$ cat config.mk
export PLATFORM = ihp-sg13g2
export DESIGN_NAME = cpu_controller
export DESIGN_NICKNAME = d
export VERILOG_FILES = /design/src/rtl/cpu_controller.sv
export SDC_FILE = /design/constraint.sdc
export NUM_CORES = 1
export LEC_CHECK = 0
export BUFFER_PORTS_ARGS = -buffer_cell sg13g2_buf_2
export CORE_UTILIZATION = 25
export DETAILED_ROUTE_END_ITERATION = 8
export PLACE_DENSITY_LB_ADDON = 0.1
export SLEW_MARGIN = 20
export SYNTH_ARGS = -nofsm -noshare
export SYNTH_HDL_FRONTEND = slang
export SYNTH_SLANG_ARGS = --single-unit
$ cat constraint.sdc
create_clock -name clk -period 3 [get_ports clk]
set_clock_uncertainty 0.2 [all_clocks]
set_input_delay 0.3 -clock clk [delete_from_list [all_inputs] [get_ports clk]]
set_output_delay 0.3 -clock clk [all_outputs]
set_load 0.02 [all_outputs]
$ cat src/rtl/cpu_controller.sv
`default_nettype none
// cpu_controller: Moore sequencer driving the cpu datapath strobes, one instruction per s handshake.
// Outputs are registered and decoded from the next state, so they always match the state register.
module cpu_controller #(
  parameter bit IMM_FLAGS = 1'b1
) (
  input  logic       clk,
  input  logic       reset,
  input  logic       s,
  input  logic [2:0] opcode,
  input  logic [1:0] op,
  output logic       w,
  output logic [2:0] nsel,
  output logic       vsel,
  output logic       write,
  output logic       loada,
  output logic       loadb,
  output logic       asel,
  output logic       bsel,
  output logic [1:0] aluop,
  output logic       loadc,
  output logic       loads,
  output logic       illegal
);

  typedef enum logic [2:0] {
    S_WAIT      = 3'd0,
    S_DECODE    = 3'd1,
    S_WRITE_IMM = 3'd2,
    S_IMM_ALU   = 3'd3,
    S_GET_A     = 3'd4,
    S_GET_B     = 3'd5,
    S_ALU       = 3'd6,
    S_WRITE_REG = 3'd7
  } state_t;

  localparam logic [2:0] OPC_MOV = 3'b110;
  localparam logic [2:0] OPC_ALU = 3'b101;
  localparam logic [1:0] OP_CMP  = 2'b01;
  localparam logic [1:0] OP_MVN  = 2'b11;

  state_t     state_q, state_d;
  logic [2:0] opc_q, opc_d;
  logic [1:0] op_q, op_d;

  logic       w_q, w_d;
  logic [2:0] nsel_q, nsel_d;
  logic       vsel_q, vsel_d;
  logic       write_q, write_d;
  logic       loada_q, loada_d;
  logic       loadb_q, loadb_d;
  logic       asel_q, asel_d;
  logic       bsel_q, bsel_d;
  logic [1:0] aluop_q, aluop_d;
  logic       loadc_q, loadc_d;
  logic       loads_q, loads_d;
  logic       illegal_q, illegal_d;

  function automatic logic is_legal(input logic [2:0] oc, input logic [1:0] o);
    return ((oc == OPC_MOV) && ((o == 2'b10) || (o == 2'b00))) || (oc == OPC_ALU);
  endfunction

  // Next state; opcode/op are captured only on acceptance so the IR may reload mid-instruction.
  always_comb begin
    state_d = S_WAIT;
    opc_d   = opc_q;
    op_d    = op_q;
    case (state_q)
      S_WAIT: begin
        if (s) begin
          state_d = S_DECODE;
          opc_d   = opcode;
          op_d    = op;
        end else begin
          state_d = S_WAIT;
        end
      end
      S_DECODE: begin
        case ({opc_q, op_q})
          {OPC_MOV, 2'b10}:                                        state_d = S_WRITE_IMM;
          {OPC_MOV, 2'b00}, {OPC_ALU, OP_MVN}:                     state_d = S_GET_B;
          {OPC_ALU, 2'b00}, {OPC_ALU, OP_CMP}, {OPC_ALU, 2'b10}:   state_d = S_GET_A;
          default:                                                 state_d = S_WAIT;
        endcase
      end
      S_WRITE_IMM: state_d = IMM_FLAGS ? S_IMM_ALU : S_WAIT;
      S_IMM_ALU:   state_d = S_WAIT;
      S_GET_A:     state_d = S_GET_B;
      S_GET_B:     state_d = S_ALU;
      S_ALU:       state_d = ((opc_q == OPC_ALU) && (op_q == OP_CMP)) ? S_WAIT : S_WRITE_REG;
      S_WRITE_REG: state_d = S_WAIT;
      default:     state_d = S_WAIT;
    endcase
  end

  always_comb begin
    w_d       = 1'b0;
    nsel_d    = 3'b000;
    vsel_d    = 1'b0;
    write_d   = 1'b0;
    loada_d   = 1'b0;
    loadb_d   = 1'b0;
    asel_d    = 1'b0;
    bsel_d    = 1'b0;
    aluop_d   = 2'b00;
    loadc_d   = 1'b0;
    loads_d   = 1'b0;
    illegal_d = 1'b0;
    case (state_d)
      S_WAIT:      w_d = 1'b1;
      S_DECODE:    illegal_d = !is_legal(opc_d, op_d);
      S_WRITE_IMM: begin
        nsel_d  = 3'b001;
        vsel_d  = 1'b1;
        write_d = 1'b1;
      end
      S_IMM_ALU: begin
        asel_d  = 1'b1;
        bsel_d  = 1'b1;
        loadc_d = 1'b1;
        loads_d = 1'b1;
      end
      S_GET_A: begin
        nsel_d  = 3'b001;
        loada_d = 1'b1;
      end
      S_GET_B: begin
        nsel_d  = 3'b100;
        loadb_d = 1'b1;
      end
      S_ALU: begin
        loadc_d = 1'b1;
        loads_d = 1'b1;
        asel_d  = (opc_d == OPC_MOV) || (op_d == OP_MVN);
        aluop_d = (opc_d == OPC_ALU) ? op_d : 2'b00;
      end
      S_WRITE_REG: begin
        nsel_d  = 3'b010;
        write_d = 1'b1;
      end
      default: w_d = 1'b0;
    endcase
  end

  always_ff @(posedge clk or negedge reset) begin
    if (!reset) begin
      state_q   <= S_WAIT;
      opc_q     <= 3'b000;
      op_q      <= 2'b00;
      w_q       <= 1'b1;
      nsel_q    <= 3'b000;
      vsel_q    <= 1'b0;
      write_q   <= 1'b0;
      loada_q   <= 1'b0;
      loadb_q   <= 1'b0;
      asel_q    <= 1'b0;
      bsel_q    <= 1'b0;
      aluop_q   <= 2'b00;
      loadc_q   <= 1'b0;
      loads_q   <= 1'b0;
      illegal_q <= 1'b0;
    end else begin
      state_q   <= state_d;
      opc_q     <= opc_d;
      op_q      <= op_d;
      w_q       <= w_d;
      nsel_q    <= nsel_d;
      vsel_q    <= vsel_d;
      write_q   <= write_d;
      loada_q   <= loada_d;
      loadb_q   <= loadb_d;
      asel_q    <= asel_d;
      bsel_q    <= bsel_d;
      aluop_q   <= aluop_d;
      loadc_q   <= loadc_d;
      loads_q   <= loads_d;
      illegal_q <= illegal_d;
    end
  end

  assign w       = w_q;
  assign nsel    = nsel_q;
  assign vsel    = vsel_q;
  assign write   = write_q;
  assign loada   = loada_q;
  assign loadb   = loadb_q;
  assign asel    = asel_q;
  assign bsel    = bsel_q;
  assign aluop   = aluop_q;
  assign loadc   = loadc_q;
  assign loads   = loads_q;
  assign illegal = illegal_q;

endmodule
`default_nettype wire

==> impl_table.tex, run 1 <==
\begin{tabular}{lr}
\hline
Metric & Value \\
\hline
\multicolumn{2}{l}{\textbf{Run status}} \\
\quad Run status & finished, final reports clean \\
\multicolumn{2}{l}{\textbf{Logic synthesis}} \\
\quad Ys Warns & 1 \\
\quad Share of synthesized area occupied by flip-flops and latches & 0.634 \\
\quad Yosys cell types & 21 \\
\quad Biggest area consumer among synthesized cells & sg13g2\_dfrbpq\_1 \\
\quad Simple-gate portion of the synthesized area & 0.221 \\
\quad Fraction of synthesized cell area taken by the top area cell type & 0.634 \\
\quad Average size of a mapped cell & 20.5 um\^{}2 \\
\quad Post-Synthesis Net Count & 87 \\
\quad Top flip-flop cell by instance count after synthesis & sg13g2\_dfrbpq\_1 \\
\quad Most numerous cell types in the synthesized netlist & 21 x sg13g2\_dfrbpq\_1, 7 x sg13g2\_nor2b\_1, 6 x sg13g2\_a21oi\_1, 6 x sg13g2\_mux2\_1, 6 x sg13g2\_nand3b\_1 \\
\quad Leading post-synthesis cells by cell area & sg13g2\_dfrbpq\_1 63\%, sg13g2\_mux2\_1 6.7\%, sg13g2\_nand3b\_1 4.7\%, sg13g2\_nor2b\_1 3.9\%, sg13g2\_a21oi\_1 3.4\% \\
\quad Most frequent cell after synthesis & sg13g2\_dfrbpq\_1 \\
\quad Share of cell area taken by muxes after synthesis & 0.0671 \\
\quad Post-synthesis cell area & 1620 um\^{}2 \\
\quad Xor/xnor cell area share of the yosys netlist & 0 \\
\quad Mapped Cells & 79 \\
\quad Main combinational cell family by area after synthesis & simple AND/OR/NAND/NOR gates \\
\quad Post-synthesis compound-gate area fraction & 0.0503 \\
\quad Register bit total from synthesis & 21 \\
\multicolumn{2}{l}{\textbf{Pwr}} \\
\quad Leak pwr & 266 nW \\
\quad Pwr per Cell Area & 487 nW/um\^{}2 \\
\quad Worst ir drop on vdd & 4540 uV \\
\multicolumn{2}{l}{\textbf{Setup path}} \\
\quad Critical path's slowest cell & sg13g2\_dfrbpq\_1 \\
\quad Maximum fanout encountered on the critical timing path & 4 \\
\quad Element type at the critical path end & register \\
\quad Delay contributed by the slowest stage of the critical path & 210 ps \\
\quad Count of buffer and inverter cells on the critical path & 0 \\
\quad Worst setup path category & reg2reg \\
\quad Worst path cell trace & nor2b\_2, nand3b\_1, o21ai\_1, nand4\_1, o21ai\_1 \\
\quad Most used cell along the critical path & sg13g2\_o21ai\_1 \\
\quad Endpoint required time on the critical path & 2850 ps \\
\quad Crit path max-delay family & simple AND/OR/NAND/NOR gates \\
\quad Worst Path Arrival & 1190 ps \\
\quad Crit path launch type & register \\
\multicolumn{2}{l}{\textbf{Die}} \\
\quad Tap cell instance count & 0 \\
\quad Die boundary height & 116 um \\
\quad Initial Util & 0.268 \\
\quad Die width & 116 um \\
\quad Standard cell core area & 6060 um\^{}2 \\
\quad Rows & 20 \\
\quad Area of the die & 13,400 um\^{}2 \\
\quad \# IOs & 23 \\
\multicolumn{2}{l}{\textbf{Routing}} \\
\quad Via Count & 595 \\
\quad Number of routed nets with antenna violations & 0 \\
\quad Total routed wire length on the Metal2 layer & 1.33 mm \\
\quad Total length of routed Metal3 wires & 1.28 mm \\
\quad Vias per std cell & 5.51 \\
\quad Final routed DRC violation total & 0 \\
\quad Routed wl Metal4 & 0 um \\
\quad Initial DRT Pass Iterations & 2 \\
\quad Wire length per cell & 24.1 um \\
\quad Wirelength, routed & 2.61 mm \\
\quad Starting DRT DRC Count & 28 \\
\multicolumn{2}{l}{\textbf{Clock tree}} \\
\quad Post CTS Setup Buffer Count & 0 \\
\quad Total CTS buffers & 5 \\
\quad Clock edge transition at the registers on the reported setup and hold paths & 40 ps \\
\quad Number of sinks on the clock net & 21 \\
\quad Clock latency on the worst-skew pair & 190 ps \\
\quad Buffer depth of the longest clock path & 2 \\
\quad Post\_cts resized & 0 \\
\quad Root Buffer Master & sg13g2\_buf\_4 \\
\quad Number of buffers added to fix hold violations after cts & 0 \\
\quad H-Tree Depth & 2 \\
\quad CTS tree & built \\
\multicolumn{2}{l}{\textbf{Run}} \\
\quad Maximum Capacitance Violations & 0 \\
\multicolumn{2}{l}{\textbf{Global routing}} \\
\quad Pin count of the biggest net entering global routing & 9 \\
\quad First-pass GRT wire length & 4.24 mm \\
\quad Initial antenna violation count & 0 \\
\quad Via count of the first global-routing pass & 704 \\
\quad Grt ovf & 0 \\
\quad Total routing resource utilization after global routing & 0.0300 \\
\multicolumn{2}{l}{\textbf{Placed design}} \\
\quad Final weighted congestion in routability-driven placement & 0.478 \\
\quad Number of buffer cells added on primary ports & 22 \\
\quad Detailed placement HPWL & 2.03 mm \\
\quad Cell total after placement & 100 \\
\multicolumn{2}{l}{\textbf{Cells and area}} \\
\quad Share of final-layout standard cells stronger than drive strength 1 & 0.278 \\
\quad Area Overhead vs Synth & 17.3\% \\
\quad Layout Cells excl Fill & 108 \\
\quad Register area & 1030 um\^{}2 \\
\quad Number of inserted diodes & 0 \\
\quad Fill cell instance count of the final layout & 414 \\
\quad Nets & 115 \\
\quad Area used by multi-input combinational logic & 550 um\^{}2 \\
\multicolumn{2}{l}{\textbf{Timing}} \\
\quad Final worst path period need & 1340 ps \\
\quad Worst slew slack as a fraction of its limit & 0.899 \\
\quad Number of hold violations in the final report & 0 \\
\quad Final total negative setup slack & 0 ps \\
\quad Final max-slew violation count & 0 \\
\quad Number of max-fanout violations in the final report & 0 \\
\quad Fmax & 745 MHz \\
\quad Final setup violation count & 0 \\
\quad RSZ-0062 raised after global routing & no \\
\quad Worst-Margin Slew & 253 ps \\
\quad Period Utilization, post-route & 0.447 \\
\multicolumn{2}{l}{\textbf{Hold path}} \\
\quad Type of the worst min-delay path & in2reg \\
\hline
\end{tabular}
## per-layer routing
layer   up-vias  share of wire  GRT usage
Metal5        -              0          0
Metal1      340              -          -
Metal3        0           0.49     0.0524
Metal4        0              0          0
Metal2      255           0.51     0.0697
## path summary, 6_finish.rpt
kind                             from  endpoint  slack, ps  cells after the start
max                        state_q[0]   nsel[0]       1660                      5
min                         opcode[2]   illegal         60                      2
max reg2reg                state_q[0]   nsel[0]       1660                      5
min reg2reg                  opc_q[1]  opc_q[1]        140                      1
max in group asynchronous       reset  opc_q[1]       2160                      2
min in group asynchronous       reset   illegal        160                      1
## registers in the layout, indices dropped and copies added, names as in the netlist
signal / flops
opc_q: 3
state_q: 3
aluop: 2
nsel: 2
op_q: 2
asel: 1
bsel: 1
illegal: 1
loada: 1
loadb: 1
loads: 1
vsel: 1
w: 1
write: 1
## where the power goes
part	switching, W	internal (W)
clock network	0.0000594	0.0000643
registers	0.0000458	0.000513
logic	0.000120	0.000123
## layout by cell type, fill, tap and decap left out, drive strengths merged
cell type  netlist  final
or3              1      1
and3             1      1
mux2             6      6
inv              4      7
nand3b           6      6
nand2            2      2
nand3            3      3
nand2b           4      4
nand4            1      1
o21ai            3      3
buf              3     29
or2              2      2
and2             2      2
nor3             1      1
dfrbpq          21     21
a21oi            6      6
and4             1      1
nor2             4      4
nor2b            8      8
## final cells by class
type,instances,area share
clock inverter,3,0.00858
multi-input combinational,51,0.289
sequential,21,0.541
timing repair buffer,24,0.112
clock buffer,5,0.0381
inverter,4,0.0114
## cells by family (layout without fill, tap and decap cells)
kind of cell,after synthesis,count (layout)
AO/OA/AOI/OAI,9,9
buffers and inverters,7,36
flip-flops,21,21
multiplexers,6,6
AND/OR/NAND/NOR,36,36
## per-stage QoR
stage / power [W] / hold WS, ps / instance area [um^2] / worst slack [ps] / util
2_1_floorplan: 0.000732 / 96.9 / 1620 / 1830 / -
3_3_place_gp: 0.000818 / 137 / 1810 / 1650 / 0.299
3_5_place_dp: 0.000814 / 131 / 1810 / 1640 / 0.299
4_1_cts: 0.000940 / 57.7 / 1900 / 1650 / 0.314
5_1_grt: 0.000984 / 56.6 / 1900 / 1500 / 0.314
6_report: 0.000926 / 62.0 / 1900 / 1660 / 0.314
(Power assumes the default switching activity.)
==> run 2, diff against run 1 <==
==> constraint.sdc (replaced) <==
create_clock -name clk -period 1.14 [get_ports clk]
set_clock_uncertainty 0.2 [all_clocks]
set_input_delay 0.114 -clock clk [delete_from_list [all_inputs] [get_ports clk]]
set_output_delay 0.114 -clock clk [all_outputs]
set_load 0.02 [all_outputs]
==> impl_table.tex, run 2 (synthesis results as in run 1) <==
\begin{tabular}{lr}
\hline
Metric & Value \\
\hline
\multicolumn{2}{l}{\textbf{Routing}} \\
\quad Vias per std cell & 5.24 (-4.9\%) \\
\quad Wire length per cell & 21.3 um (-12\%) \\
\quad Via Count & 770 (+29\%) \\
\quad Starting DRT DRC Count & 23 (-18\%) \\
\quad Initial DRT Pass Iterations & 4 (+2) \\
\quad Wirelength, routed & 3.13 mm (+20\%) \\
\quad Final routed DRC violation total & 0 (unchanged) \\
\quad Number of routed nets with antenna violations & 0 (unchanged) \\
\multicolumn{2}{l}{\textbf{Cells and area}} \\
\quad Register area & 1040 um\^{}2 (+0.71\%) \\
\quad Number of inserted diodes & 0 (unchanged) \\
\quad Layout Cells excl Fill & 147 (+36\%) \\
\quad Area Overhead vs Synth & 45.3\% \\
\quad Nets & 154 (+34\%) \\
\quad Layout Cell Area excl Fill & 2360 um\^{}2 (+24\%) \\
\quad Fin util & 0.389 (+0.0748) \\
\quad Area used by multi-input combinational logic & 591 um\^{}2 (+7.6\%) \\
\quad Fill cell instance count of the final layout & 387 (-6.5\%) \\
\quad Most common library cell in the layout ignoring fill and taps & sg13g2\_buf\_2 \\
\quad Largest registers ranked by flip-flop count & opc\_q x3, state\_q x3 \\
\quad Share of final-layout standard cells stronger than drive strength 1 & 0.381 (+0.103) \\
\quad Leading cell types in the layout, fill and taps excluded & 31 x sg13g2\_buf\_2, 23 x sg13g2\_buf\_1, 17 x sg13g2\_dfrbpq\_1 \\
\multicolumn{2}{l}{\textbf{Setup path}} \\
\quad Worst Path Arrival & 1090 ps (-100 ps) \\
\quad Launch point of the worst path & state\_q[0] \\
\quad Element type at the critical path end & register \\
\quad Endpoint required time on the critical path & 1010 ps (-1840 ps) \\
\quad Worst setup path category & reg2reg \\
\quad Start of the worst register-to-register path & state\_q[0] \\
\quad Crit path launch type & register \\
\quad Maximum fanout encountered on the critical timing path & 3 (-1) \\
\multicolumn{2}{l}{\textbf{Timing}} \\
\quad Number of max-fanout violations in the final report & 0 (unchanged) \\
\quad RSZ-0062 raised after global routing & yes \\
\quad Final max-slew violation count & 0 (unchanged) \\
\quad Fmax & 819 MHz (+9.9\%) \\
\quad Number of hold violations in the final report & 0 (unchanged) \\
\quad Worst hold-check slack & 64.0 ps (+2.00 ps) \\
\quad Worst-Margin Slew & 215 ps (-38.6 ps) \\
\quad Period Utilization, post-route & 1.07 (+0.624) \\
\quad Worst slew slack as a fraction of its limit & 0.914 (+0.0154) \\
\quad Final setup violation count & 6 (+6) \\
\quad Final worst path period need & 1220 ps (-121 ps) \\
\quad Final worst slack & -81.2 ps (-1740 ps) \\
\quad Final total negative setup slack & -397 ps (-397 ps) \\
\multicolumn{2}{l}{\textbf{Run status}} \\
\quad Run status & finished with violations \\
\quad Failing checks & negative setup slack \\
\multicolumn{2}{l}{\textbf{Die}} \\
\quad Standard cell core area & 6060 um\^{}2 (unchanged) \\
\quad Rows & 20 (unchanged) \\
\quad Area of the die & 13,400 um\^{}2 (unchanged) \\
\quad \# IOs & 23 (unchanged) \\
\quad Initial Util & 0.268 (unchanged) \\
\quad Tap cell instance count & 0 (unchanged) \\
\quad Die width & 116 um (unchanged) \\
\quad Die boundary height & 116 um (unchanged) \\
\multicolumn{2}{l}{\textbf{Hold path}} \\
\quad Critical hold path startpoint & s \\
\quad Type of the worst min-delay path & in2reg \\
\multicolumn{2}{l}{\textbf{Placed design}} \\
\quad Standard cell area after detailed placement & 2000 um\^{}2 (+10\%) \\
\quad Final weighted congestion in routability-driven placement & 0.466 (-2.5\%) \\
\quad Detailed placement HPWL & 2.29 mm (+13\%) \\
\quad Cell total after placement & 124 (+24\%) \\
\quad Number of buffer cells added on primary ports & 22 (unchanged) \\
\multicolumn{2}{l}{\textbf{Clock tree}} \\
\quad Clock edge transition at the registers on the reported setup and hold paths & 40 ps (about the same) \\
\quad Clock latency on the worst-skew pair & 190 ps (about the same) \\
\quad H-Tree Depth & 2 (unchanged) \\
\quad Buffer depth of the longest clock path & 2 (unchanged) \\
\quad Root Buffer Master & sg13g2\_buf\_4 \\
\quad Total CTS buffers & 5 (unchanged) \\
\quad Number of sinks on the clock net & 21 (unchanged) \\
\quad CTS tree & built \\
\multicolumn{2}{l}{\textbf{Pwr}} \\
\quad Leak pwr & 245 nW (-7.8\%) \\
\quad Worst ir drop on vdd & 5540 uV (+22\%) \\
\quad Pwr per Cell Area & 1190 nW/um\^{}2 (+150\%) \\
\multicolumn{2}{l}{\textbf{Run}} \\
\quad Maximum Capacitance Violations & 0 (unchanged) \\
\multicolumn{2}{l}{\textbf{Global routing}} \\
\quad Initial antenna violation count & 0 (unchanged) \\
\quad Via count of the first global-routing pass & 848 (+20\%) \\
\quad Grt ovf & 0 (unchanged) \\
\quad First-pass GRT wire length & 5.10 mm (+20\%) \\
\quad Pin count of the biggest net entering global routing & 9 (unchanged) \\
\quad Total routing resource utilization after global routing & 0.0343 (+0.00429) \\
\hline
\end{tabular}
## run 2: cell count changes in the layout (fill, tap and decap cells not counted), sizes merged
cell,previous run,this run
dlygate4sd3,0,6
buf,29,62
## run 2: metrics by stage
step / setup WS (ps) / power, W
after global routing: -171 / 0.00298
after global placement: -58.6 / 0.00231
final: -81.2 / 0.00281
after detailed placement: -52.9 / 0.00231
after CTS: -64.5 / 0.00271
after floorplan: 0.843 / 0.00194
## run 2: layout make-up
type / instances / share of cell area
flip-flops and latches: 21 / 0.440
repair buffers: 63 / 0.262
multi-input cells: 51 / 0.251
clock buffers: 5 / 0.0308
inverters: 4 / 0.0100
clock inverters: 3 / 0.00693
## run 2: report_power, final
group	total, W	internal [W]	switching, W
logic	0.00102	0.000567	0.000451
clock network	0.000331	0.000169	0.000162
registers	0.00146	0.00136	0.000100
total	0.00281	0.00210	0.000713
## run 2: final timing paths
| kind | cells past startpoint | slack, ps | endpoint |
|---|---|---|---|
| worst max-delay path | 6 | -80 | loadb |
| worst min-delay path | 4 | 60 | w |
| worst max register to register | 6 | -80 | loadb |
| worst min register to register | 2 | 210 | aluop[0] |
| max in group asynchronous | 3 | 130 | aluop[1] |
| min in group asynchronous | 2 | 330 | illegal |
## run 2: layer usage
layer / vias up / track usage / wire [um]
Metal1: 418 / - / -
Metal2: 348 / 0.0868 / 1710
Metal3: 4 / 0.0545 / 1400
Metal4: 0 / 0 / 26
Metal5: - / 0 / 0
## run 2: repair_timing
action / CTS / global route
endpoints found under the hold margin: 11 / 0
setup buffers: 6 / 4
pin swaps: 1 / 3
hold buffers: 6 / 0
setup endpoints to repair: 6 / 11
resized for setup: 5 / 17
## run 2: critical path: stages (launching register included)
cell and delay [ps]:
sg13g2_dfrbpq_2 190, sg13g2_nor2b_2 110, sg13g2_nand3b_1 140, sg13g2_o21ai_1 150, sg13g2_nand4_1 150, sg13g2_buf_2 120
sg13g2_nor2b_1 40
==> run 3, diff against run 2 <==
--- a/config.mk
+++ b/config.mk
@@ -9,6 +9,7 @@
 export CORE_UTILIZATION = 25
 export DETAILED_ROUTE_END_ITERATION = 8
 export PLACE_DENSITY_LB_ADDON = 0.1
+export SETUP_SLACK_MARGIN = 0.4
 export SLEW_MARGIN = 20
 export SYNTH_ARGS = -nofsm -noshare
 export SYNTH_HDL_FRONTEND = slang
==> constraint.sdc (replaced) <==
create_clock -name clk -period 1.35 [get_ports clk]
set_clock_uncertainty 0.2 [all_clocks]
set_input_delay 0.135 -clock clk [delete_from_list [all_inputs] [get_ports clk]]
set_output_delay 0.135 -clock clk [all_outputs]
set_load 0.02 [all_outputs]
==> impl_table.tex, run 3 (synthesis results as in run 1) <==
\begin{tabular}{lr}
\hline
Metric & Value \\
\hline
\multicolumn{2}{l}{\textbf{Cells and area}} \\
\quad Share of final-layout standard cells stronger than drive strength 1 & 0.407 (+0.0262) \\
\quad Nets & 147 (-4.5\%) \\
\quad Fin util & 0.374 (-0.0150) \\
\quad Number of inserted diodes & 0 (unchanged) \\
\quad Largest registers ranked by flip-flop count & opc\_q x3, state\_q x3 \\
\quad Leading cell types in the layout, fill and taps excluded & 31 x sg13g2\_buf\_2, 18 x sg13g2\_buf\_1, 13 x sg13g2\_dfrbpq\_1 \\
\quad Most common library cell in the layout ignoring fill and taps & sg13g2\_buf\_2 \\
\quad Area Overhead vs Synth & 39.7\% \\
\multicolumn{2}{l}{\textbf{Routing}} \\
\quad Via Count & 728 (-5.5\%) \\
\quad Vias per std cell & 5.20 (-0.73\%) \\
\quad Wire length per cell & 22.3 um (+4.8\%) \\
\quad Routed wl Metal4 & 58 um (+120\%) \\
\quad Final routed DRC violation total & 0 (unchanged) \\
\quad Total length of routed Metal3 wires & 1.38 mm (-1.3\%) \\
\quad Number of routed nets with antenna violations & 0 (unchanged) \\
\quad Starting DRT DRC Count & 27 (+17\%) \\
\quad Initial DRT Pass Iterations & 4 (unchanged) \\
\quad Total routed wire length on the Metal2 layer & 1.69 mm (-1.1\%) \\
\quad Wirelength, routed & 3.13 mm (-0.16\%) \\
\multicolumn{2}{l}{\textbf{Timing}} \\
\quad Final worst path period need & 1190 ps (-28.4 ps) \\
\quad Number of hold violations in the final report & 0 (unchanged) \\
\quad Fmax & 838 MHz (+2.4\%) \\
\quad Final max-slew violation count & 0 (unchanged) \\
\quad Final total negative setup slack & 0 ps (+397 ps) \\
\quad Worst slew slack as a fraction of its limit & 0.917 (+0.00297) \\
\quad Final setup violation count & 0 (-6) \\
\quad Number of max-fanout violations in the final report & 0 (unchanged) \\
\quad Worst-Margin Slew & 207 ps (-7.45 ps) \\
\quad RSZ-0062 raised after global routing & yes \\
\quad Period Utilization, post-route & 0.884 (-0.188) \\
\multicolumn{2}{l}{\textbf{Global routing}} \\
\quad Via count of the first global-routing pass & 788 (-7.1\%) \\
\quad Total routing resource utilization after global routing & 0.0347 (+0.000376) \\
\quad Grt ovf & 0 (unchanged) \\
\quad Pin count of the biggest net entering global routing & 9 (unchanged) \\
\quad First-pass GRT wire length & 5.05 mm (-0.98\%) \\
\quad Initial antenna violation count & 0 (unchanged) \\
\multicolumn{2}{l}{\textbf{Setup path}} \\
\quad Worst Path Arrival & 1060 ps (-30 ps) \\
\quad Count of buffer and inverter cells on the critical path & 2 (+1) \\
\quad Crit path max-delay family & simple AND/OR/NAND/NOR gates \\
\quad Crit path launch type & register \\
\quad Reg2reg end & nsel[0] \\
\quad Maximum fanout encountered on the critical timing path & 4 (+1) \\
\quad R2R setup slack & 160 ps (+240 ps) \\
\quad Worst path cell trace & nor2b\_2, nand3b\_1, buf\_2, a21oi\_2, nand3b\_1, buf\_1, o21ai\_1 \\
\quad Most used cell along the critical path & sg13g2\_nand3b\_1 \\
\quad Worst setup path category & reg2reg \\
\quad Start of the worst register-to-register path & state\_q[0] \\
\quad Delay contributed by the slowest stage of the critical path & 190 ps (about the same) \\
\quad Element type at the critical path end & register \\
\quad Critical path's slowest cell & sg13g2\_dfrbpq\_2 \\
\quad Cell count of the worst reg-to-reg path & 7 (+1) \\
\quad Endpoint required time on the critical path & 1220 ps (+210 ps) \\
\multicolumn{2}{l}{\textbf{Die}} \\
\quad Tap cell instance count & 0 (unchanged) \\
\quad Rows & 20 (unchanged) \\
\quad Initial Util & 0.268 (unchanged) \\
\quad \# IOs & 23 (unchanged) \\
\quad Standard cell core area & 6060 um\^{}2 (unchanged) \\
\quad Die width & 116 um (unchanged) \\
\quad Die boundary height & 116 um (unchanged) \\
\quad Area of the die & 13,400 um\^{}2 (unchanged) \\
\multicolumn{2}{l}{\textbf{Hold path}} \\
\quad Number of cells traversed by the worst hold path & 3 (-1) \\
\quad Critical hold path startpoint & opcode[0] \\
\quad Type of the worst min-delay path & in2reg \\
\quad Endpoint of the worst hold-timing path & illegal \\
\multicolumn{2}{l}{\textbf{Pwr}} \\
\quad Worst ir drop on vdd & 3690 uV (-33\%) \\
\quad Power Internal & 0.00172 W (-18\%) \\
\quad Pwr per Cell Area & 1010 nW/um\^{}2 (-15\%) \\
\quad Clock Power Share & 0.122 (+0.004) \\
\quad Reg power frac & 0.544 (+0.024) \\
\quad Post-layout total power & 0.00230 W (-18\%) \\
\quad Switching power & 0.000579 W (-19\%) \\
\quad Power share of the combinational group & 0.334 (-0.028) \\
\quad Switching power as a share of total power & 0.252 (-0.00157) \\
\quad Leak pwr & 247 nW (+0.98\%) \\
\multicolumn{2}{l}{\textbf{Run status}} \\
\quad Run status & finished, final reports clean \\
\multicolumn{2}{l}{\textbf{Placed design}} \\
\quad Number of buffer cells added on primary ports & 22 (unchanged) \\
\quad Final weighted congestion in routability-driven placement & 0.463 (-0.64\%) \\
\quad Detailed placement HPWL & 2.19 mm (-4.2\%) \\
\multicolumn{2}{l}{\textbf{Clock tree}} \\
\quad Clock latency on the worst-skew pair & 190 ps (about the same) \\
\quad Root Buffer Master & sg13g2\_buf\_4 \\
\quad Total CTS buffers & 5 (unchanged) \\
\quad CTS tree & built \\
\quad Buffer depth of the longest clock path & 2 (unchanged) \\
\quad Clock edge transition at the registers on the reported setup and hold paths & 40 ps (about the same) \\
\quad H-Tree Depth & 2 (unchanged) \\
\quad Number of sinks on the clock net & 21 (unchanged) \\
\multicolumn{2}{l}{\textbf{Run}} \\
\quad Maximum Capacitance Violations & 0 (unchanged) \\
\hline
\end{tabular}
## run 3: how the worst max path moves through the flow
| stage | from | to | slack (ps) | depth (start not counted) |
|---|---|---|---|---|
| after floorplan | state_q[0] | nsel[0] | 210 | 5 |
| after global placement | state_q[0] | nsel[0] | 50 | 5 |
| after detailed placement | state_q[0] | nsel[0] | 80 | 5 |
| after CTS | opc_q[0] | nsel[0] | 170 | 6 |
| after global routing | state_q[0] | nsel[0] | 70 | 7 |
| final | state_q[0] | nsel[0] | 160 | 7 |
## run 3: metal layers
metal / vias to the layer above / GRT usage / share of wire
Metal1: 403 / - / -
Metal5: - / 0 / 0
Metal3: 12 / 0.0592 / 0.44
Metal4: 0 / 0 / 0.019
Metal2: 313 / 0.0823 / 0.54
## run 3: cell type report
class                           instances  area, um^2
Inverter                                4        23.6
Sequential cell                        21        1040
Clock buffer                            5        72.6
Timing Repair Buffer                   56         524
Fill cell                             405        3790
Clock inverter                          3        16.3
Multi-Input combinational cell         51         586
## run 3: power groups by stage
| stage | combinational [W] | sequential [W] | clock [W] |
|---|---|---|---|
| 6_report | 0.000768 | 0.00125 | 0.000279 |
| 5_1_grt | 0.000853 | 0.00127 | 0.000317 |
| 4_1_cts | 0.000729 | 0.00125 | 0.000293 |
| 3_5_place_dp | 0.000579 | 0.00128 | 0 |
| 3_3_place_gp | 0.000595 | 0.00128 | 0 |
| 2_1_floorplan | 0.000375 | 0.00130 | 0 |
## run 3: worst reg2reg max path, delay by kind of cell (launching register included)
| family | cells | stage delay [ps] |
|---|---|---|
| buffers and inverters | 2 | 210 |
| AO/OA/AOI/OAI | 2 | 110 |
| AND/OR/NAND/NOR | 3 | 360 |
| flip-flops | 1 | 190 |
## run 3: repair_timing
item	in CTS	in global routing
pin swaps	11	9
cloned	0	0
hold endpoints to repair	11	0
setup buffers	18	4
gates resized for setup	10	5
hold buffers	6	0
setup endpoints to repair	20	20
## run 3: stage by stage
step | instances | worst slack (ps) | hold WS (ps) | cell area, um^2
2_1_floorplan | 79 | 214 | 6.36 | 1660
3_3_place_gp | 104 | 47.1 | 103 | 1860
3_5_place_dp | 104 | 84.0 | 113 | 1860
4_1_cts | 136 | 166 | 1.75 | 2220
5_1_grt | 140 | 71.6 | 9.84 | 2270
6_report | 140 | 157 | 6.97 | 2270
